Note: the PDK is modified. The flow below ran on ASAP7 with modified .lib files, in which the cells' delays, pin capacitances and power were randomly rescaled. The results are therefore not those of the original ASAP7. The other PDK files (.lef, .gds, wire RC) are unchanged.

<file path="src/rtl/mem_fetch_reader.sv">
// Instruction fetch front end: walks a PC through the ram, buffers read words in a small
// prefetch FIFO and hands them to the decoder over valid/ready. MEM_FETCH_PERF_EN adds a stall counter.
module mem_fetch_reader #(
  parameter int unsigned ADDR_BITS = 4,
  parameter int unsigned DATA_BITS = 8,
  parameter int unsigned DEPTH     = 2
) (
  input  logic                 clk,
  input  logic                 reset_n,
  input  logic                 start,
  input  logic [ADDR_BITS-1:0] start_addr,
  input  logic                 stop,
  input  logic                 jump,
  input  logic [ADDR_BITS-1:0] jump_addr,
  output logic [ADDR_BITS-1:0] mem_address,
  output logic                 mem_out_en,
  output logic                 mem_write_en,
  input  logic [DATA_BITS-1:0] mem_data,
  output logic                 instr_valid,
  output logic [DATA_BITS-1:0] instr_data,
  output logic [ADDR_BITS-1:0] instr_addr,
  input  logic                 instr_ready,
  output logic                 busy
`ifdef MEM_FETCH_PERF_EN
  ,
  output logic [15:0]          perf_stall_cnt
`endif
);

  localparam int unsigned PTR_BITS = (DEPTH > 1) ? $clog2(DEPTH) : 1;
  localparam int unsigned CNT_BITS = $clog2(DEPTH + 1);

  typedef enum logic [0:0] {
    ST_IDLE = 1'b0,
    ST_RUN  = 1'b1
  } state_t;

  state_t state;
  state_t state_nxt;

  logic [ADDR_BITS-1:0] pc;
  logic [DATA_BITS-1:0] fifo_data [DEPTH];
  logic [ADDR_BITS-1:0] fifo_addr [DEPTH];
  logic [PTR_BITS-1:0]  wr_ptr;
  logic [PTR_BITS-1:0]  rd_ptr;
  logic [CNT_BITS-1:0]  count;
  logic                 fifo_full;
  logic                 flush;
  logic                 push;
  logic                 pop;

  // State register
  always_ff @(posedge clk) begin
    if (!reset_n) state <= ST_IDLE;
    else          state <= state_nxt;
  end

  // Next state and read issue; stop outranks start, any control pulse suppresses the read
  always_comb begin
    state_nxt = state;
    flush     = stop | start | jump;
    fifo_full = (count == CNT_BITS'(DEPTH));
    push      = 1'b0;
    if (stop)       state_nxt = ST_IDLE;
    else if (start) state_nxt = ST_RUN;
    if (state == ST_RUN && !fifo_full && !flush) push = 1'b1;
  end

  assign pop          = instr_valid & instr_ready;
  assign mem_out_en   = push;
  assign mem_address  = pc;
  assign mem_write_en = 1'b0;
  assign busy         = (state == ST_RUN);
  assign instr_valid  = (count != '0);
  assign instr_data   = fifo_data[rd_ptr];
  assign instr_addr   = fifo_addr[rd_ptr];

  // Program counter: start reloads, jump redirects only while running, reads advance
  always_ff @(posedge clk) begin
    if (!reset_n) begin
      pc <= '0;
    end else if (!stop) begin
      if (start)                        pc <= start_addr;
      else if (jump && state == ST_RUN) pc <= jump_addr;
      else if (push)                    pc <= pc + ADDR_BITS'(1);
    end
  end

  // Prefetch FIFO; a flush drops everything including a head popped in the same cycle
  always_ff @(posedge clk) begin
    if (!reset_n) begin
      wr_ptr <= '0;
      rd_ptr <= '0;
      count  <= '0;
      for (int unsigned i = 0; i < DEPTH; i++) begin
        fifo_data[i] <= '0;
        fifo_addr[i] <= '0;
      end
    end else if (flush) begin
      wr_ptr <= '0;
      rd_ptr <= '0;
      count  <= '0;
    end else begin
      if (push) begin
        fifo_data[wr_ptr] <= mem_data;
        fifo_addr[wr_ptr] <= pc;
        wr_ptr            <= wr_ptr + PTR_BITS'(1);
      end
      if (pop) rd_ptr <= rd_ptr + PTR_BITS'(1);
      if (push && !pop)      count <= count + CNT_BITS'(1);
      else if (!push && pop) count <= count - CNT_BITS'(1);
    end
  end

`ifdef MEM_FETCH_PERF_EN
  // Cycles spent running with a full FIFO, saturating
  always_ff @(posedge clk) begin
    if (!reset_n || start) begin
      perf_stall_cnt <= '0;
    end else if (state == ST_RUN && fifo_full && perf_stall_cnt != 16'hFFFF) begin
      perf_stall_cnt <= perf_stall_cnt + 16'd1;
    end
  end
`endif

endmodule

</file>
<file path="config.mk">
export PLATFORM = asap7
export DESIGN_NAME = mem_fetch_reader
export DESIGN_NICKNAME = d
export VERILOG_FILES = /design/src/rtl/mem_fetch_reader.sv
export SDC_FILE = /design/constraint.sdc
export NUM_CORES = 1
export LEC_CHECK = 0
export ABC_AREA = 1
export BC_NLDM_LIB_FILES = /design/modified/asap7sc7p5t_AO_RVT_FF_nldm_211120.lib /design/modified/asap7sc7p5t_INVBUF_RVT_FF_nldm_220122.lib /design/modified/asap7sc7p5t_OA_RVT_FF_nldm_211120.lib /design/modified/asap7sc7p5t_SIMPLE_RVT_FF_nldm_211120.lib /design/modified/asap7sc7p5t_SEQ_RVT_FF_nldm_220123.lib
export BUFFER_PORTS_ARGS = -buffer_cell BUFx4_ASAP7_75t_R
export CORE_UTILIZATION = 45
export CORNER = BC
export DETAILED_ROUTE_END_ITERATION = 16
export PLACE_DENSITY = 0.69
export SLEW_MARGIN = 20
export SYNTH_ARGS = -nofsm -noshare
export SYNTH_HDL_FRONTEND = slang
export SYNTH_SLANG_ARGS = --single-unit
</file>
<file path="constraint.sdc">
# times in ps, capacitances in fF
create_clock -name clk -period 290 [get_ports clk]
set_input_delay 72.5 -clock clk [delete_from_list [all_inputs] [get_ports clk]]
set_output_delay 72.5 -clock clk [all_outputs]
set_load 1 [all_outputs]
</file>
<file path="asap7_excerpts/config.mk">
# From asap7/config.mk (excerpt)
# The design's config.mk overrides what is set with ?=.
export DONT_USE_CELLS          = *x1p*_ASAP7* *xp*_ASAP7*
export DONT_USE_CELLS          += SDF* ICG*
export MIN_ROUTING_LAYER       ?= M2
export MIN_CLK_ROUTING_LAYER   ?= M4
export MAX_ROUTING_LAYER       ?= M7
</file>
<file path="asap7_excerpts/tech.lef">
# From asap7/lef/asap7_tech_1x_201209.lef (excerpt)
LAYER M1
  TYPE ROUTING ;
  DIRECTION VERTICAL ;
  PITCH 0.036 ;
  WIDTH 0.018 ;
END M1
LAYER M2
  TYPE ROUTING ;
  DIRECTION HORIZONTAL ;
  WIDTH 0.018 ;
  PITCH 0.045 0.036 ;
END M2
LAYER M3
  TYPE ROUTING ;
  DIRECTION VERTICAL ;
  PITCH 0.036 ;
  WIDTH 0.018 ;
END M3
LAYER M4
  TYPE ROUTING ;
  DIRECTION HORIZONTAL ;
  PITCH 0.048 ;
  WIDTH 0.024 ;
END M4
LAYER M5
  TYPE ROUTING ;
  DIRECTION VERTICAL ;
  PITCH 0.048 ;
  WIDTH 0.024 ;
END M5
LAYER M6
  TYPE ROUTING ;
  DIRECTION HORIZONTAL ;
  PITCH 0.064 ;
  WIDTH 0.032 ;
END M6
LAYER M7
  TYPE ROUTING ;
  DIRECTION VERTICAL ;
  PITCH 0.064 ;
  WIDTH 0.032 ;
  TYPE ROUTING ;
  DIRECTION VERTICAL ;
END M7
# From asap7/lef/asap7sc7p5t_28_R_1x_220121a.lef (excerpt)
SITE asap7sc7p5t
  CLASS CORE ;
  SIZE 0.054 BY 0.270 ;
END asap7sc7p5t
</file>
<file path="asap7_excerpts/setRC.tcl">
# From asap7/setRC.tcl (excerpt)
# kohm/um and fF/um, for estimates until the routed wires are extracted.
set_layer_rc -layer M2 -resistance 4.62311E-02 -capacitance 1.84542E-01
set_layer_rc -layer M3 -resistance 3.63251E-02 -capacitance 1.53955E-01
set_layer_rc -layer M4 -resistance 2.03083E-02 -capacitance 1.89434E-01
set_layer_rc -layer M5 -resistance 1.93005E-02 -capacitance 1.71593E-01
set_layer_rc -layer M6 -resistance 1.18619E-02 -capacitance 1.76146E-01
set_layer_rc -layer M7 -resistance 1.25311E-02 -capacitance 1.47030E-01
set_wire_rc -signal -resistance 3.23151E-02 -capacitance 1.73323E-01
set_wire_rc -clock -resistance 5.13971E-02 -capacitance 1.44549E-01
</file>
<file path="asap7_excerpts/modified/cells.lib">
/* Modified .lib (not the original ASAP7 values) */
/* An excerpt, not the whole library; the values are the modified ones that the flow read. It holds,
   for a selection of cell families, the type with the most total area after synthesis of the first
   run. Some cells of the worst setup path after layout of the first run are included. Delay tables
   are given for some arcs of that path, cut to the rows and columns near its slews and loads.
   Further tables are examples, with their first few index points only. All files have the units and
   conditions of the first. Other cells, attributes and tables are omitted. */
/* /design/modified/asap7sc7p5t_AO_RVT_FF_nldm_211120.lib (modified) */
library (asap7sc7p5t_AO_RVT_FF_nldm_211120) {
  delay_model : table_lookup;
  capacitive_load_unit (1,ff);
  leakage_power_unit : "1pW";
  time_unit : "1ps";
  voltage_unit : "1V";
  nom_voltage : 0.77;
  lu_table_template (delay_template_7x7_x1) {
    variable_1 : input_net_transition;
    variable_2 : total_output_net_capacitance;
  }
  cell (AOI21x1_ASAP7_75t_R) {
    area : 0.11664;
    leakage_power () {
      value : 60.5944;
    }
    pin (Y) {
      direction : output;
      function : "(!A1 * !B) + (!A2 * !B)";
      timing () {
        related_pin : "A2";
        timing_sense : negative_unate;
        timing_type : combinational;
        cell_fall (delay_template_7x7_x1) {
          index_1 ("5, 10, 20");
          index_2 ("1.44, 2.88");
          values ( \
            "10.9298, 15.1571", \
            "12.3432, 16.6066", \
            "14.568, 19.2965" \
          );
        }
      }
    }
    pin (A1) {
      direction : input;
      capacitance : 1.7729;
      rise_capacitance : 1.74929;
      fall_capacitance : 1.7729;
    }
    pin (A2) {
      direction : input;
      capacitance : 1.55837;
      rise_capacitance : 1.55704;
      fall_capacitance : 1.55837;
    }
    pin (B) {
      direction : input;
      capacitance : 1.77552;
      rise_capacitance : 1.77552;
      fall_capacitance : 1.77196;
    }
  }
}
/* /design/modified/asap7sc7p5t_INVBUF_RVT_FF_nldm_220122.lib (modified) */
library (asap7sc7p5t_INVBUF_RVT_FF_nldm_211120) {
  lu_table_template (delay_template_7x7_x1) {
    variable_1 : input_net_transition;
    variable_2 : total_output_net_capacitance;
  }
  cell (BUFx3_ASAP7_75t_R) {
    area : 0.08748;
    pin (Y) {
      direction : output;
      function : "A";
      timing () {
        related_pin : "A";
        timing_sense : positive_unate;
        timing_type : combinational;
        cell_rise (delay_template_7x7_x1) {
          index_1 ("20, 40, 80");
          index_2 ("5.76, 11.52");
          values ( \
            "21.4141, 26.9414", \
            "25.2635, 30.8877", \
            "30.3123, 35.958" \
          );
        }
      }
    }
    pin (A) {
      direction : input;
      capacitance : 0.943178;
      rise_capacitance : 0.942978;
      fall_capacitance : 0.943178;
    }
  }
  cell (BUFx4f_ASAP7_75t_R) {
    area : 0.11664;
    pin (Y) {
      direction : output;
      function : "A";
      timing () {
        related_pin : "A";
        timing_sense : positive_unate;
        timing_type : combinational;
        cell_fall (delay_template_7x7_x1) {
          index_1 ("20, 40");
          index_2 ("2.88, 5.76");
          values ( \
            "18.4441, 20.7001", \
            "23.2278, 25.6456" \
          );
        }
      }
    }
    pin (A) {
      direction : input;
      capacitance : 1.48233;
      rise_capacitance : 1.48233;
      fall_capacitance : 1.48157;
    }
  }
  cell (BUFx6f_ASAP7_75t_R) {
    area : 0.1458;
    leakage_power () {
      value : 216.572;
    }
    pin (Y) {
      direction : output;
      function : "A";
    }
    pin (A) {
      direction : input;
      capacitance : 1.8131;
      rise_capacitance : 1.8131;
      fall_capacitance : 1.80828;
    }
  }
  cell (INVx1_ASAP7_75t_R) {
    area : 0.04374;
    leakage_power () {
      value : 33.5947;
    }
    pin (Y) {
      direction : output;
      function : "!A";
    }
    pin (A) {
      direction : input;
      capacitance : 1.00506;
      rise_capacitance : 1.00501;
      fall_capacitance : 1.00506;
    }
  }
  cell (INVx2_ASAP7_75t_R) {
    area : 0.05832;
    pin (Y) {
      direction : output;
      function : "!A";
      timing () {
        related_pin : "A";
        timing_sense : negative_unate;
        timing_type : combinational;
        cell_rise (delay_template_7x7_x1) {
          index_1 ("20, 40, 80, 160");
          index_2 ("1.44, 2.88, 5.76");
          values ( \
            "15.0313, 20.4985, 28.8268", \
            "19.98, 27.211, 38.5114", \
            "26.8314, 36.6988, 51.7482", \
            "37.0263, 49.8671, 70.2271" \
          );
        }
      }
    }
    pin (A) {
      direction : input;
      capacitance : 1.94106;
      rise_capacitance : 1.93965;
      fall_capacitance : 1.94106;
    }
  }
}
/* /design/modified/asap7sc7p5t_OA_RVT_FF_nldm_211120.lib (modified) */
library (asap7sc7p5t_OA_RVT_FF_nldm_211120) {
  lu_table_template (delay_template_7x7_x1) {
    variable_1 : input_net_transition;
    variable_2 : total_output_net_capacitance;
  }
  power_lut_template (power_template_7x7_x1) {
    variable_1 : input_transition_time;
    variable_2 : total_output_net_capacitance;
  }
  cell (OAI21x1_ASAP7_75t_R) {
    area : 0.11664;
    leakage_power () {
      value : 105.311;
    }
    pin (Y) {
      direction : output;
      function : "(!A1 * !A2) + (!B)";
      timing () {
        related_pin : "A1";
        timing_sense : negative_unate;
        timing_type : combinational;
        cell_rise (delay_template_7x7_x1) {
          index_1 ("5, 10");
          index_2 ("0.72, 1.44, 2.88");
          values ( \
            "8.38651, 10.494, 14.5717", \
            "10.0425, 12.1169, 16.2071" \
          );
        }
      }
      internal_power () {
        related_pin : "B";
        when : "(!A1 * A2)";
        rise_power (power_template_7x7_x1) {
          index_1 ("5, 10, 20");
          index_2 ("0.72, 1.44");
          values ( \
            "0.475231, 0.48442", \
            "0.464222, 0.469767", \
            "0.464353, 0.468561" \
          );
        }
      }
    }
    pin (A1) {
      direction : input;
      capacitance : 1.38792;
      rise_capacitance : 1.38792;
      fall_capacitance : 1.37191;
    }
    pin (A2) {
      direction : input;
      capacitance : 1.20839;
      rise_capacitance : 1.20692;
      fall_capacitance : 1.20839;
    }
    pin (B) {
      direction : input;
      capacitance : 1.54436;
      rise_capacitance : 1.54366;
      fall_capacitance : 1.54436;
    }
  }
}
/* /design/modified/asap7sc7p5t_SIMPLE_RVT_FF_nldm_211120.lib (modified) */
library (asap7sc7p5t_SIMPLE_RVT_FF_nldm_250407) {
  lu_table_template (delay_template_7x7) {
    variable_1 : input_net_transition;
    variable_2 : total_output_net_capacitance;
  }
  power_lut_template (power_template_7x7) {
    variable_1 : input_transition_time;
    variable_2 : total_output_net_capacitance;
  }
  cell (AND2x2_ASAP7_75t_R) {
    area : 0.08748;
    cell_leakage_power : 113.323;
    leakage_power () {
      value : 113.323;
    }
    pin (Y) {
      direction : output;
      function : "(A * B)";
      timing () {
        related_pin : "A";
        timing_sense : positive_unate;
        timing_type : combinational;
        cell_rise (delay_template_7x7) {
          index_1 ("5, 10");
          index_2 ("1.44, 2.88, 5.76");
          values ( \
            "17.885, 20.9474, 26.2301", \
            "19.0787, 22.1382, 27.414" \
          );
        }
      }
      internal_power () {
        related_pin : "B";
        rise_power (power_template_7x7) {
          index_1 ("5, 10, 20");
          index_2 ("1.44, 2.88");
          values ( \
            "0.744941, 0.769818", \
            "0.733677, 0.755421", \
            "0.719501, 0.732951" \
          );
        }
      }
    }
    pin (A) {
      direction : input;
      capacitance : 0.723875;
      rise_capacitance : 0.723875;
      fall_capacitance : 0.709422;
    }
    pin (B) {
      direction : input;
      capacitance : 0.738574;
      rise_capacitance : 0.737458;
      fall_capacitance : 0.738574;
    }
  }
  cell (NAND2x1_ASAP7_75t_R) {
    area : 0.08748;
    cell_leakage_power : 54.7671;
    leakage_power () {
      value : 54.7671;
    }
    pin (Y) {
      direction : output;
      function : "(!A) + (!B)";
      timing () {
        related_pin : "A";
        timing_sense : negative_unate;
        timing_type : combinational;
        cell_rise (delay_template_7x7) {
          index_1 ("5, 10, 20");
          index_2 ("0.72, 1.44, 2.88");
          values ( \
            "12.0977, 15.2212, 21.2929", \
            "14.6546, 17.7968, 23.9098", \
            "19.1791, 22.9178, 29.2718" \
          );
        }
      }
    }
    pin (A) {
      direction : input;
      capacitance : 1.35951;
      rise_capacitance : 1.35951;
      fall_capacitance : 1.31709;
    }
    pin (B) {
      direction : input;
      capacitance : 1.36149;
      rise_capacitance : 1.35946;
      fall_capacitance : 1.36149;
    }
  }
  cell (NOR2x1_ASAP7_75t_R) {
    area : 0.08748;
    cell_leakage_power : 34.4047;
    leakage_power () {
      value : 34.4047;
    }
    pin (Y) {
      direction : output;
      function : "(!A * !B)";
      timing () {
        related_pin : "A";
        timing_sense : negative_unate;
        timing_type : combinational;
        cell_rise (delay_template_7x7) {
          index_1 ("5, 10");
          index_2 ("0.72, 1.44, 2.88");
          values ( \
            "7.82545, 10.0042, 14.2655", \
            "9.23107, 11.4793, 15.762" \
          );
        }
      }
    }
    pin (A) {
      direction : input;
      capacitance : 1.37269;
      rise_capacitance : 1.32647;
      fall_capacitance : 1.37269;
    }
    pin (B) {
      direction : input;
      capacitance : 1.39128;
      rise_capacitance : 1.39128;
      fall_capacitance : 1.38881;
    }
  }
  cell (OR3x1_ASAP7_75t_R) {
    area : 0.08748;
    cell_leakage_power : 92.4645;
    leakage_power () {
      value : 92.4645;
    }
    pin (Y) {
      direction : output;
      function : "(A) + (B) + (C)";
      timing () {
        related_pin : "A";
        timing_sense : positive_unate;
        timing_type : combinational;
        cell_rise (delay_template_7x7) {
          index_1 ("5, 10");
          index_2 ("0.72, 1.44, 2.88");
          values ( \
            "10.6845, 12.9107, 17.0834", \
            "12.1897, 14.4187, 18.5994" \
          );
        }
      }
    }
    pin (A) {
      direction : input;
      capacitance : 0.660232;
      rise_capacitance : 0.660232;
      fall_capacitance : 0.658992;
    }
    pin (B) {
      direction : input;
      capacitance : 0.619319;
      rise_capacitance : 0.607475;
      fall_capacitance : 0.619319;
    }
    pin (C) {
      direction : input;
      capacitance : 0.652731;
      rise_capacitance : 0.639495;
      fall_capacitance : 0.652731;
    }
  }
  cell (TIELOx1_ASAP7_75t_R) {
    area : 0.04374;
    cell_leakage_power : 1.13366;
    leakage_power () {
      value : 1.13366;
    }
    pin (L) {
      direction : output;
      function : "0";
    }
  }
  cell (XNOR2x2_ASAP7_75t_R) {
    area : 0.16038;
    cell_leakage_power : 97.25;
    leakage_power () {
      value : 97.25;
    }
    pin (Y) {
      direction : output;
      function : "(A * B) + (!A * !B)";
      timing () {
        related_pin : "A";
        timing_sense : non_unate;
        timing_type : combinational;
        cell_rise (delay_template_7x7) {
          index_1 ("5, 10, 20");
          index_2 ("1.44, 2.88, 5.76");
          values ( \
            "22.1868, 24.6129, 28.9686", \
            "23.423, 25.8549, 30.2063", \
            "25.5868, 28.0156, 32.3782" \
          );
        }
      }
    }
    pin (A) {
      direction : input;
      capacitance : 1.59089;
      rise_capacitance : 1.58147;
      fall_capacitance : 1.59089;
    }
    pin (B) {
      direction : input;
      capacitance : 1.49108;
      rise_capacitance : 1.49108;
      fall_capacitance : 1.34978;
    }
  }
}
/* /design/modified/asap7sc7p5t_SEQ_RVT_FF_nldm_220123.lib (modified) */
library (asap7sc7p5t_SEQ_RVT_FF_nldm_220123) {
  lu_table_template (delay_template_7x7) {
    variable_1 : input_net_transition;
    variable_2 : total_output_net_capacitance;
  }
  power_lut_template (passive_power_template_7x1) {
    variable_1 : input_transition_time;
  }
  cell (DFFHQNx1_ASAP7_75t_R) {
    area : 0.2916;
    leakage_power () {
      value : 85.8979;
    }
    pin (QN) {
      direction : output;
      function : "IQN";
      timing () {
        related_pin : "CLK";
        timing_sense : non_unate;
        timing_type : rising_edge;
        cell_fall (delay_template_7x7) {
          index_1 ("20, 40, 80");
          index_2 ("1.44, 2.88, 5.76, 11.52");
          values ( \
            "69.2573, 79.2425, 94.5736, 120.166", \
            "76.0409, 86.0239, 101.355, 126.929", \
            "84.9918, 94.9692, 110.314, 135.86" \
          );
        }
      }
    }
    pin (CLK) {
      direction : input;
      capacitance : 0.584651;
      rise_capacitance : 0.579543;
      fall_capacitance : 0.584651;
      internal_power () {
        when : "(!D * !QN)";
        fall_power (passive_power_template_7x1) {
          index_1 ("5, 10");
          values ( \
            "0.897824, 0.890577" \
          );
        }
      }
    }
    pin (D) {
      direction : input;
      capacitance : 0.695912;
      rise_capacitance : 0.695912;
      fall_capacitance : 0.693567;
    }
    ff (IQN,IQNN) {
      clocked_on : "CLK";
      next_state : "!D";
    }
  }
}
</file>
# results with the modified .lib
# [After elaboration in Yosys (flattened, before gate mapping)]
# Memories as Yosys holds them, arrays and structs flattened. A register that Yosys moved wholly into a read port is not among the register bits.
# Cells that the tools add are included.
# W data, S select, Z words.
[op_classes] addsub=5 n_eq_ne=1 n_mux=21 bitwise_logic=5 reduce_logical=17
[op_table] cell="$mux W4" count=4
[op_table] cell="$mux W1" count=14
[op_table] cell="$mux W8" count=1
[op_table] cell="$reduce_or A8 Y1" count=1
[op_table] cell="$logic_and A1 B1 Y1" count=5
[op_table] cell="$add A4 B1 Y4 const B" count=1
[op_table] cell="$logic_not A1 Y1" count=4
[op_table] cell="$mux W2" count=2
[op_table] cell="$reduce_bool A2 Y1" count=2
[op_table] cell="$reduce_or A2 Y1" count=2
[op_table] cell="$reduce_or A4 Y1" count=1
[op_table] cell="$reduce_bool A3 Y1" count=1
[op_table] cell="$add A1 B1 Y1 const B" count=2
[op_table] cell="$add A2 B1 Y2 const B" count=1
[op_table] cell="$eq A2 B2 Y1 const B" count=1
[op_table] cell="$not A1 Y1" count=2
[op_table] cell="$or A1 B1 Y1" count=2
[op_table] cell="$reduce_and A2 Y1" count=1
[op_table] cell="$sub A2 B1 Y2 const B" count=1
[op_table] cell="$and A1 B1 Y1" count=1
[word_totals] reg_bits=9 mem_bits_rw=24 input_bits=22 out_inout_bits=20 elab_cells=56 mem_count=2
[memory_table] name="fifo_data" words=2 word_bits=8 rd=1 rd_clocked_by_memory_dff=1 wr=2 line_no="42" text="logic [DATA_BITS-1:0] fifo_data [DEPTH];"
[memory_table] name="fifo_addr" words=2 word_bits=4 rd=1 rd_clocked_by_memory_dff=1 wr=2 line_no="43" text="logic [ADDR_BITS-1:0] fifo_addr [DEPTH];"

# [Longest topological paths before layout]
# Gate-level depths: netlist of the first run.
[logic_depth] depth_word=11 ltp_mapped=7 ltp_nobuf=6

# [Worst setup path after synthesis of the first run]
# OpenSTA, ideal clock, no wires.
[synth_path] path_kind="flip-flop to flip-flop" from="register count[0]" to="memory fifo_addr[0][0]" setup_ps=21.7 arrival_ps=253.1 required_ps=268.3 slack_ps=15.3 path_stages_with_launch=8 path_cell_list="DFFHQNx1 > INVx3 > OAI21x1 > NOR2x2 > BUFx12f > AO21x2 > BUFx6f > OAI22x1"
[synth_lines] element="start: declaration" line_no="46" text="logic [CNT_BITS-1:0] count;"
[synth_lines] element="start signal: assignment" line_no="110" text="if (push && !pop) count <= count + CNT_BITS'(1);"
[synth_lines] element="start signal: assignment" line_no="111" text="else if (!push && pop) count <= count - CNT_BITS'(1);"
[synth_lines] element="end: declaration" line_no="43"

# [The excerpt's cells in the synthesized netlist of the first run]
[synth_cell_usage] lib_cell="DFFHQNx1" count=34 area_um2=9.914
[synth_cell_usage] lib_cell="OAI21x1" count=22 area_um2=2.566
[synth_cell_usage] lib_cell="AND2x2" count=17 area_um2=1.487
[synth_cell_usage] lib_cell="AOI21x1" count=12 area_um2=1.400
[synth_cell_usage] lib_cell="NAND2x1" count=15 area_um2=1.312
[synth_cell_usage] lib_cell="NOR2x1" count=14 area_um2=1.225
[synth_cell_usage] lib_cell="INVx1" count=23 area_um2=1.006
[synth_cell_usage] lib_cell="BUFx6f" count=3 area_um2=0.437
[synth_cell_usage] lib_cell="XNOR2x2" count=2 area_um2=0.321
[synth_cell_usage] lib_cell="OR3x1" count=3 area_um2=0.262
[synth_cell_usage] lib_cell="BUFx4f" count=1 area_um2=0.117
[synth_cell_usage] lib_cell="INVx2" count=1 area_um2=0.058
[synth_cell_usage] lib_cell="TIELOx1" count=1 area_um2=0.044
[synth_cell_usage] lib_cell="other types (16)" count=48 area_um2=5.890
[synth_cell_usage] lib_cell="all cells" count=196 area_um2=26.040

# [Slew, load and delay along the final worst setup path of the first run]
# Loads are pin plus wire capacitance. Wire resistance can move a delay away from a plain table lookup.
[layout_launch] path_kind="flip-flop to output port" launch_clk_at_ps=41.6
[layout_path_arcs] lib_cell="DFFHQNx1" arc="CLK to QN" edge_in_out="rise to fall" wire_delay_in_ps=0.0 in_slew_ps=25.1 fanout=2 load_cap_fF=3.13 arc_delay_ps=82.2 t_out_ps=123.8
[layout_path_arcs] lib_cell="INVx2" arc="A to Y" edge_in_out="fall to rise" wire_delay_in_ps=0.3 in_slew_ps=45.6 fanout=3 load_cap_fF=4.22 arc_delay_ps=33.9 t_out_ps=158.0
[layout_path_arcs] lib_cell="BUFx3" arc="A to Y" edge_in_out="rise to rise" wire_delay_in_ps=0.4 in_slew_ps=43.4 fanout=4 load_cap_fF=7.21 arc_delay_ps=26.9 t_out_ps=185.3
[layout_path_arcs] lib_cell="AOI21x1" arc="A2 to Y" edge_in_out="rise to fall" wire_delay_in_ps=0.5 in_slew_ps=19.6 fanout=1 load_cap_fF=1.55 arc_delay_ps=14.8 t_out_ps=200.5
[layout_path_arcs] lib_cell="BUFx4f" arc="A to Y" edge_in_out="fall to fall" wire_delay_in_ps=0.1 in_slew_ps=28.7 fanout=1 load_cap_fF=1.17 arc_delay_ps=19.1 t_out_ps=219.8
[layout_path_end] arrival_ps=219.9 required_ps=217.5 slack_ps=-2.4

# results with the modified .lib
==> run summary, run 1 <==
outcome: finished, violations left
failing checks: setup timing
CP arrival: 220 ps
diode count: 0
switch share: 0.257
final wirelength: 436 um
Cell Chain, Critical Path: INVx2 -> BUFx3 -> AOI21x1 -> BUFx4f
hpwl dp: 332 um
maximum VDD drop: 2940 uV
total of max-cap violations: 0
Slowest Stage Delay on Critical Path: 82 ps
Mapped Cells: 196
layout cell share with drive strength beyond 1: 0.431
worst slack, placed: 23.0 ps
first-pass GRT wire length: 710 um
critical path class: reg2out
Worst-path clk slew: 25 ps
TritonCTS clock tree: built
Internal: 0.279 mW
Rel. slew slack: 0.699
dominant synthesized flop cell: DFFHQNx1
GR Overflow Total: 0
fin util: 0.593
# DRC: 0
total iterations of the first detailed-routing run: 2
final setup TNS: -11.9 ps
dpl cells: 293
Final setup viols: 11
Adder-Cell Fraction of Synth Area: 0
global-route usage over all layers: 0.0614
vias in the first global route: 1662
Clk pwr share: 0.253
# rows: 27
fmax: 3420 MHz
Final Skew: 3.13 ps
mean routed wirelength per cell: 1.44 um
IO Pins: 42
Non-Filler Instances: 302
Initial Util: 0.472
Synth Area per Inst: 0.133 um^2
CTS max path bufs: 2
GPL Wtd Cong: 0.505
pin count of the biggest net entering global routing: 13
combinational power share: 0.158
IO Port Bufs: 40
Die Ht: 9.61 um
sequential power share: 0.590
Worst Path Required: 218 ps
M4 Routed Length: 38 um
WL M3: 195 um
crit path capture type: primary output
Slew Limit Fails: 0
post-synthesis compound-gate area fraction: 0.302
Hold Crit Class: in2reg
post-synthesis xor/xnor area fraction: 0.0246
Final min period: 292 ps
simple-gate portion of the synthesized area: 0.198
Power Total: 0.376 mW
vias per std cell: 5.69
maximum fanout along the worst path: 4
RSZ-0062 raised after global routing: yes
worst skew pair latency: 41 ps
Core Region: 55.1 um^2
flops & latches, synth: 34
synth warn: 1
CP startpoint kind: flip-flop
Worst Tran Pin Value: 96.2 ps
antenna-violating nets left: 0
Seq/Total Area, Yosys: 0.381
Chip Width: 9.61 um
Async SR Flop Fraction: 0
Setup WS post-layout: -2.40 ps
H-Tree Depth: 2
# clock sinks: 34
Synth Cell Area: 26.0 um^2
clock root buffer master: BUFx2
M2 wire length: 186 um
Pwr Density: 11500 nW/um^2
largest family of logic cells by synthesized area: compound AO/OA/AOI/OAI gates
Leak: 17.9 nW
Num CTS Buffers: 5
Synth-to-Final Area Change: 25.4%
syn nets: 218
Unique masters post-synth: 29
Initial DRC Count: 20
die area: 92.3 um^2
Final Cycle Share: 1.01
vias: 1718
final hold vios: 0
Switching Power: 0.0966 mW
Crit-path slowest cell: DFFHQNx1
Layout Nets: 270
==> layer usage <==
metal,vias to the layer above,share of wire,global-route usage
M7,-,0,0
M6,0,0,0
M5,0,0.034,0.0219
M4,22,0.087,0.0319
M3,63,0.45,0.110
M2,894,0.43,0.139
M1,739,-,-
==> stage by stage <==
| step | hold WS, ps | instance area [um^2] |
|---|---|---|
| after floorplan | 58.7 | 26.0 |
| after global placement | 60.3 | 31.7 |
| after detailed placement | 60.7 | 31.7 |
| after CTS | 44.5 | 32.4 |
| after global routing | 43.8 | 32.7 |
| final | 45.8 | 32.7 |
==> worst paths after layout <==
kind	startpoint	end	slack [ps]	depth (start not counted)
max	flip-flop	instr_data[7]	-2	4
min	mem_data[5]	fifo_data[0][5]	46	3
max reg2reg	count[0]	fifo_data[1][5]	18	8
min reg2reg	fifo_data[0][6]	fifo_data[0][6]	62	1
==> worst max-delay path, delay by kind of cell, from the launching register on <==
kind	cells	cell delay [ps]
buffers and inverters	3	80
AO/OA/AOI/OAI	1	15
flip-flops	1	82
==> cells by family after synthesis <==
kind of cell,Yosys count
compound gates,65
simple gates,56
buf+inv,36
flops,34
xor+xnor,4
other cells,1
==> placed cells by master (no fill, tap or decap), types with 2 or more instances in the layout <==
master	Yosys	routed
AND2x2	17	17
BUFx3	0	14
OAI22x1	15	15
OA21x2	9	9
OR3x1	3	3
INVx1	23	21
XOR2x2	2	2
OR2x2	2	2
NOR2x1	14	14
AOI21x1	12	12
NOR2x2	2	2
NAND2x1	15	14
AO21x1	3	3
INVx2	1	3
NAND2x2	1	2
BUFx4f	1	12
BUFx2	5	7
OAI21x1	22	22
XNOR2x2	2	2
DFFHQNx1	34	34
AO21x2	2	2
BUFx4	0	28
==> registers in the layout, indices dropped and copies added (netlist names), named ones only <==
register	cells
fifo_addr	8
wr_ptr	1
fifo_data	16
count	2
rd_ptr	1
mem_address	4
busy	1
==> cells in the mapped netlist, types with 3 or more instances <==
| cell type | number | area share |
|---|---|---|
| OAI22x1 | 15 | 0.084 |
| AO21x1 | 3 | 0.010 |
| OR3x1 | 3 | 0.010 |
| AOI21x1 | 12 | 0.054 |
| NOR2x1 | 14 | 0.047 |
| BUFx2 | 5 | 0.014 |
| OA21x2 | 9 | 0.035 |
| INVx1 | 23 | 0.039 |
| DFFHQNx1 | 34 | 0.38 |
| AND2x2 | 17 | 0.057 |
| OAI21x1 | 22 | 0.099 |
| BUFx6f | 3 | 0.017 |
| NAND2x1 | 15 | 0.050 |
==> power by group through the flow <==
stage	combinational, mW	sequential, mW	clock, mW
after global routing	0.0616	0.222	0.101
after floorplan	0.0387	0.231	0
final	0.0592	0.222	0.0950
after CTS	0.0596	0.222	0.0960
after detailed placement	0.0592	0.230	0
after global placement	0.0592	0.230	0
==> what timing repair did <==
item | 4_1_cts | 5_1_grt
endpoints found under the setup margin | 11 | 13
pin swaps | 1 | 0
setup buffers | 1 | 0
resized for setup | 11 | 7
cloned | 0 | 1
hold buffers | 0 | 0
==> final cells by class <==
class	instances	area [um^2]
Fill cell	327	22.5
Multi-Input combinational cell	125	13.7
Sequential cell	34	9.91
Timing Repair Buffer	55	5.63
Tap cell	54	1.57
Inverter	26	1.27
Clock buffer	7	0.510
Tie cell	1	0.0437
Note: power is estimated with default switching activity, not from simulation.
==> run 2: changes to the inputs <==
CTS_CLUSTER_DIAMETER = 5   (was not set)
GPL_TIMING_DRIVEN = 0   (was not set)
# results with the modified .lib
==> run 2 against run 1 <==
Effect of this change: the run still ends with setup timing unresolved; sequential power about the same; non-clock buffer count increased by 4; clock skew increased by 0.32 ps; fmax decreased by 3.4%; via count decreased by 0.17%; critical endpoint is now instr_data[2]; largest power group unchanged.
==> run summary, run 2 (synthesis gave the netlist of run 1 again) <==
Core Region: 55.1 um^2 (unchanged)
Die Ht: 9.61 um (unchanged)
# DRC: 0 (unchanged)
Internal: 0.297 mW (was 0.279 mW)
Setup WS post-layout: -12.7 ps (was -2.40 ps)
critical path class: reg2out (unchanged)
total of max-cap violations: 0 (unchanged)
layout cell share with drive strength beyond 1: 0.460 (was 0.431)
Leak: 18.6 nW (was 17.9 nW)
combinational power share: 0.156 (was 0.158)
CP arrival: 230 ps (was 220 ps)
most frequent cells in the layout: DFFHQNx1 (29), BUFx4 (27), OAI21x1 (22) (was DFFHQNx1 (34), BUFx4 (28), OAI21x1 (22))
TritonCTS clock tree: built (unchanged)
Slowest Stage Delay on Critical Path: 94 ps (was 82 ps)
IO Pins: 42 (unchanged)
most common cell after layout, fill and taps aside: DFFHQNx1 (unchanged)
CP startpoint kind: flip-flop (unchanged)
Worst R2R Start: count[1] (was count[0])
Clk pwr share: 0.286 (was 0.253)
worst skew pair latency: 42 ps (was 41 ps)
Final setup viols: 12 (was 11)
Most flops, register: fifo_data (unchanged)
IO Port Bufs: 40 (unchanged)
maximum VDD drop: 2630 uV (was 2940 uV)
switch share: 0.254 (was 0.257)
Hold Startpoint: mem_data[2] (was mem_data[5])
first-pass GRT wire length: 744 um (was 710 um)
final wirelength: 438 um (was 436 um)
worst slack, placed: -5.38 ps (was 23.0 ps)
Num CTS Buffers: 5 (unchanged)
Final Cell Area: 33.4 um^2 (was 32.7 um^2)
Hold Crit Class: in2reg (unchanged)
Worst Tran Pin Value: 89.3 ps (was 96.2 ps)
hold_ws: 44.2 ps (was 45.8 ps)
Fill cells: 311 (was 327)
Rel. slew slack: 0.721 (was 0.699)
# rows: 27 (unchanged)
vias per std cell: 5.60 (was 5.69)
Worst Path Required: 218 ps (about the same)
FF-to-FF setup slack: 9 ps (was 18 ps)
maximum fanout along the worst path: 10 (was 4)
Initial DRC Count: 15 (was 20)
H-Tree Depth: 2 (unchanged)
# clock sinks: 34 (unchanged)
global-route usage over all layers: 0.0642 (was 0.0614)
hpwl dp: 335 um (was 332 um)
antenna-violating nets left: 0 (unchanged)
diode count: 0 (unchanged)
vias in the first global route: 1727 (was 1662)
die area: 92.3 um^2 (unchanged)
Final Skew: 3.45 ps (was 3.13 ps)
Non-Filler Instances: 306 (was 302)
Pwr Density: 11900 nW/um^2 (was 11500 nW/um^2)
pin count of the biggest net entering global routing: 11 (was 13)
RR Endpoint: fifo_data[0][4] (was fifo_data[1][5])
RSZ-0062 raised after global routing: yes (unchanged)
total iterations of the first detailed-routing run: 3 (was 2)
WHS Path Cells: 3 (unchanged)
Initial Util: 0.472 (unchanged)
GR Overflow Total: 0 (unchanged)
sequential power share: 0.558 (was 0.590)
Final min period: 303 ps (was 292 ps)
Hold EP: fifo_data[0][2] (was fifo_data[0][5])
dpl cells: 290 (was 293)
R2R depth: 6 (was 8)
final hold vios: 0 (unchanged)
Crit-path slowest cell: DFFHQNx2 (was DFFHQNx1)
failing checks: setup timing (unchanged)
max reg flops: 16 (unchanged)
Switching Power: 0.101 mW (was 0.0966 mW)
CTS max path bufs: 2 (unchanged)
outcome: finished, violations left (unchanged)
vias: 1715 (was 1718)
fmax: 3300 MHz (was 3420 MHz)
Final Cycle Share: 1.04 (was 1.01)
Synth-to-Final Area Change: 28.4% (was 25.4%)
mean routed wirelength per cell: 1.43 um (was 1.44 um)
Layout Nets: 274 (was 270)
area of placed instances: 31.7 um^2 (about the same)
Worst-path clk slew: 28 ps (was 25 ps)
Chip Width: 9.61 um (unchanged)
crit path capture type: primary output (unchanged)
GPL Wtd Cong: 0.500 (was 0.505)
clock root buffer master: BUFx2 (unchanged)
Cell Chain, Critical Path: INVx2 -> BUFx6f -> AOI21x1 -> BUFx4f (was INVx2 -> BUFx3 -> AOI21x1 -> BUFx4f)
Slew Limit Fails: 0 (unchanged)
[run 2: cell count changes in the layout (fill, tap and decap cells not counted), sizes merged]
cell	delta
BUF	+4
[run 2: how the worst max path moves through the flow]
stage	startpoint	endpoint	slack (ps)	cells after the start
6_report	flip-flop	instr_data[2]	-13	4
5_1_grt	flip-flop	instr_addr[0]	-21	4
4_1_cts	flip-flop	instr_data[1]	-15	4
3_5_place_dp	flip-flop	instr_addr[0]	-5	4
3_3_place_gp	flip-flop	instr_data[6]	-5	4
2_1_floorplan	count[0]	fifo_addr[0][0]	15	7
[run 2: worst max-delay path: cells and delay by family, from the launching register on]
family                 cells  cell delay, ps
buffers and inverters      3              74
DFF                        1              94
AOI/OAI and AO/OA          1              16
[run 2: metrics by stage]
| stage | power [mW] | util | setup TNS (ps) |
|---|---|---|---|
| 3_3_place_gp | 0.290 | 0.575 | -38.8 |
| 3_5_place_dp | 0.290 | 0.575 | -44.7 |
| 2_1_floorplan | 0.270 | - | 0 |
| 6_report | 0.399 | 0.607 | -124 |
| 4_1_cts | 0.400 | 0.604 | -154 |
| 5_1_grt | 0.408 | 0.607 | -222 |
[run 2: area by class of cell]
type                       instances  area [um^2]  area share
tie                                1       0.0437     0.00131
multi-input combinational        125         13.7       0.410
inverter                          26         1.27      0.0379
timing repair buffer              50         5.18       0.155
clock buffer                       7        0.656      0.0196
buffer                             9         1.01      0.0301
sequential                        34         9.99       0.299
tap                               54         1.57      0.0471
[run 2: layer usage]
metal  up-vias  track usage  wire length, um
M1         747            -                -
M6           0            0                0
M3          60        0.114              196
M7           -            0                0
M4          23       0.0319               40
M5           0       0.0243               17
M2         885        0.146              185
[run 2: power by group through the flow]
stage | Sequential (mW) | Clock, mW | Combinational, mW
global route | 0.223 | 0.120 | 0.0647
finish | 0.222 | 0.114 | 0.0622
CTS | 0.223 | 0.116 | 0.0610
detailed placement | 0.231 | 0 | 0.0588
global placement | 0.231 | 0 | 0.0588
floorplan | 0.231 | 0 | 0.0387
[run 2: what timing repair did]
item                       4_1_cts  5_1_grt
gates cloned                     0        0
hold buffers                     0        0
hold endpoints to repair         0        0
pin swaps                        1        0
gates resized for setup         25        3
setup endpoints to repair       36       33
setup buffers                    7        3
==> run 3: changes to the inputs <==
CELL_PAD_IN_SITES_DETAIL_PLACEMENT = 0   (was not set)
CELL_PAD_IN_SITES_GLOBAL_PLACEMENT = 2   (was not set)
CORE_UTILIZATION = 35   (was 45)
CTS_CLUSTER_DIAMETER = 8   (was 5)
PLACE_DENSITY = not set   (was 0.69)
PLACE_DENSITY_LB_ADDON = 0.1   (was not set)
# results with the modified .lib
==> run 3 against run 2 <==
Effect of this change: the run still ends with setup timing unresolved; largest cell class unchanged; critical endpoint is now instr_addr[2]; first-iteration DRC count grew 20%; hold slack is essentially flat; clock power grew 8%.
==> run summary, run 3 (synthesis gave the netlist of run 1 again) <==
outcome: finished, violations left (unchanged)
failing checks: setup timing (unchanged)
Initial DRC Count: 18 (was 15)
Layout Nets: 275 (was 274)
clock root buffer master: BUFx2 (unchanged)
most common cell after layout, fill and taps aside: DFFHQNx1 (unchanged)
WHS Path Cells: 3 (unchanged)
critical path class: reg2out (unchanged)
total of max-cap violations: 0 (unchanged)
first-pass GRT wire length: 774 um (was 744 um)
Synth-to-Final Area Change: 30.0% (was 28.4%)
vias in the first global route: 1759 (was 1727)
post-cts hold buffer count: 0 (unchanged)
GPL Wtd Cong: 0.513 (was 0.500)
total iterations of the first detailed-routing run: 3 (unchanged)
final wirelength: 470 um (was 438 um)
global-route usage over all layers: 0.0547 (was 0.0642)
Worst R2R Start: count[1] (unchanged)
Final Skew: 3.33 ps (was 3.45 ps)
Num CTS Buffers: 5 (unchanged)
Initial Util: 0.362 (was 0.472)
Power Total: 0.408 mW (was 0.399 mW)
Pwr Density: 12000 nW/um^2 (was 11900 nW/um^2)
IO Port Bufs: 40 (unchanged)
M4 Routed Length: 38 um (was 40 um)
most frequent cells in the layout: DFFHQNx1 (29), BUFx4 (27), OAI21x1 (22) (unchanged)
M2 wire length: 208 um (was 185 um)
CP arrival: 231 ps (was 230 ps)
CTS max path bufs: 2 (unchanged)
Final setup viols: 12 (unchanged)
Crit-path slowest cell: DFFHQNx2 (unchanged)
pin count of the biggest net entering global routing: 11 (unchanged)
# DRC: 0 (unchanged)
vias per std cell: 5.51 (was 5.60)
Hold Startpoint: mem_data[2] (unchanged)
Largest delay share family, worst path: flip-flops (unchanged)
vias: 1740 (was 1715)
FF-to-FF setup slack: 10 ps (was 9 ps)
Die Ht: 10.6 um (was 9.61 um)
Hold EP: fifo_data[0][2] (unchanged)
dpl cells: 298 (was 290)
Non-Filler Instances: 316 (was 306)
H-Tree Depth: 2 (unchanged)
WL M3: 207 um (was 196 um)
worst skew pair latency: 43 ps (was 42 ps)
# clock sinks: 34 (unchanged)
Rel. slew slack: 0.718 (was 0.721)
layout cell share with drive strength beyond 1: 0.465 (was 0.460)
die area: 113 um^2 (was 92.3 um^2)
R2R depth: 6 (unchanged)
maximum fanout along the worst path: 10 (unchanged)
mean routed wirelength per cell: 1.49 um (was 1.43 um)
crit path capture type: primary output (unchanged)
worst slack, placed: -3.61 ps (was -5.38 ps)
Leak: 18.8 nW (was 18.6 nW)
CP startpoint kind: flip-flop (unchanged)
Slew Limit Fails: 0 (unchanged)
Cell Chain, Critical Path: INVx2 -> BUFx6f -> AOI21x1 -> BUFx4f (unchanged)
DR top layer: M5 (unchanged)
Most flops, register: fifo_data (unchanged)
Worst Tran Pin Value: 90.3 ps (was 89.3 ps)
IO Pins: 42 (unchanged)
antenna-violating nets left: 0 (unchanged)
Core Region: 71.9 um^2 (was 55.1 um^2)
GR Overflow Total: 0 (unchanged)
TritonCTS clock tree: built (unchanged)
Setup WS post-layout: -13.9 ps (was -12.7 ps)
Worst-path clk slew: 27 ps (was 28 ps)
RR Endpoint: fifo_addr[0][0] (was fifo_data[0][4])
diode count: 0 (unchanged)
Chip Width: 10.6 um (was 9.61 um)
Final Cycle Share: 1.05 (was 1.04)
Slowest Stage Delay on Critical Path: 94 ps (about the same)
maximum VDD drop: 2530 uV (was 2630 uV)
# rows: 31 (was 27)
RSZ-0062 raised after global routing: yes (unchanged)
hpwl dp: 358 um (was 335 um)
final hold vios: 0 (unchanged)
max reg flops: 16 (unchanged)
fmax: 3290 MHz (was 3300 MHz)
WP buf/inv: 3 (unchanged)
Final min period: 304 ps (was 303 ps)
Worst Path Required: 218 ps (about the same)
Hold Crit Class: in2reg (unchanged)
-- run 3: metal layers --
layer	vias to the layer above	GRT usage
M6	0	0
M1	750	-
M5	0	0.0185
M7	-	0
M3	62	0.101
M4	21	0.0261
M2	907	0.123
-- run 3: worst reg2reg max path: cells and delay by family, from the launching register on --
family	cells	stage delay (ps)
DFF	1	100
buffers and inverters	2	52
AOI/OAI and AO/OA	3	88
and+or+nand+nor	1	20
-- run 3: worst max path at each step --
stage,end,cells past startpoint
2_1_floorplan,fifo_addr[0][0],7
3_3_place_gp,instr_addr[2],4
3_5_place_dp,instr_data[6],4
4_1_cts,instr_addr[2],4
5_1_grt,instr_data[3],4
6_report,instr_addr[2],4
-- run 3: area by class of cell --
class,instances,area (um^2)
sequential,34,9.99
clock buffer,8,0.758
tie,1,0.0437
timing repair buffer,51,5.26
tap,62,1.81
inverter,26,1.27
fill,424,38.0
buffer,9,1.01
multi-input combinational,125,13.7
-- run 3: power breakdown --
group	internal, mW	switching [mW]
Combinational	0.0312	0.0317
Sequential	0.220	0.00254
Clock	0.0545	0.0681
Total	0.306	0.102
-- run 3: what timing repair did --
action / in CTS / in global routing
setup endpoints to repair: 35 / 32
setup buffers: 7 / 4
pin swaps: 1 / 0
gates resized for setup: 27 / 1
-- run 3: through the flow --
| step | area, um^2 | utilization | hold WS, ps | TNS, ps |
|---|---|---|---|---|
| floorplan | 26.0 | - | 58.7 | 0 |
| global placement | 31.9 | 0.444 | 60.3 | -28.9 |
| detailed placement | 31.9 | 0.444 | 60.3 | -23.3 |
| CTS | 33.7 | 0.469 | 42.8 | -151 |
| global route | 33.9 | 0.471 | 43.2 | -204 |
| finish | 33.9 | 0.471 | 44.3 | -127 |
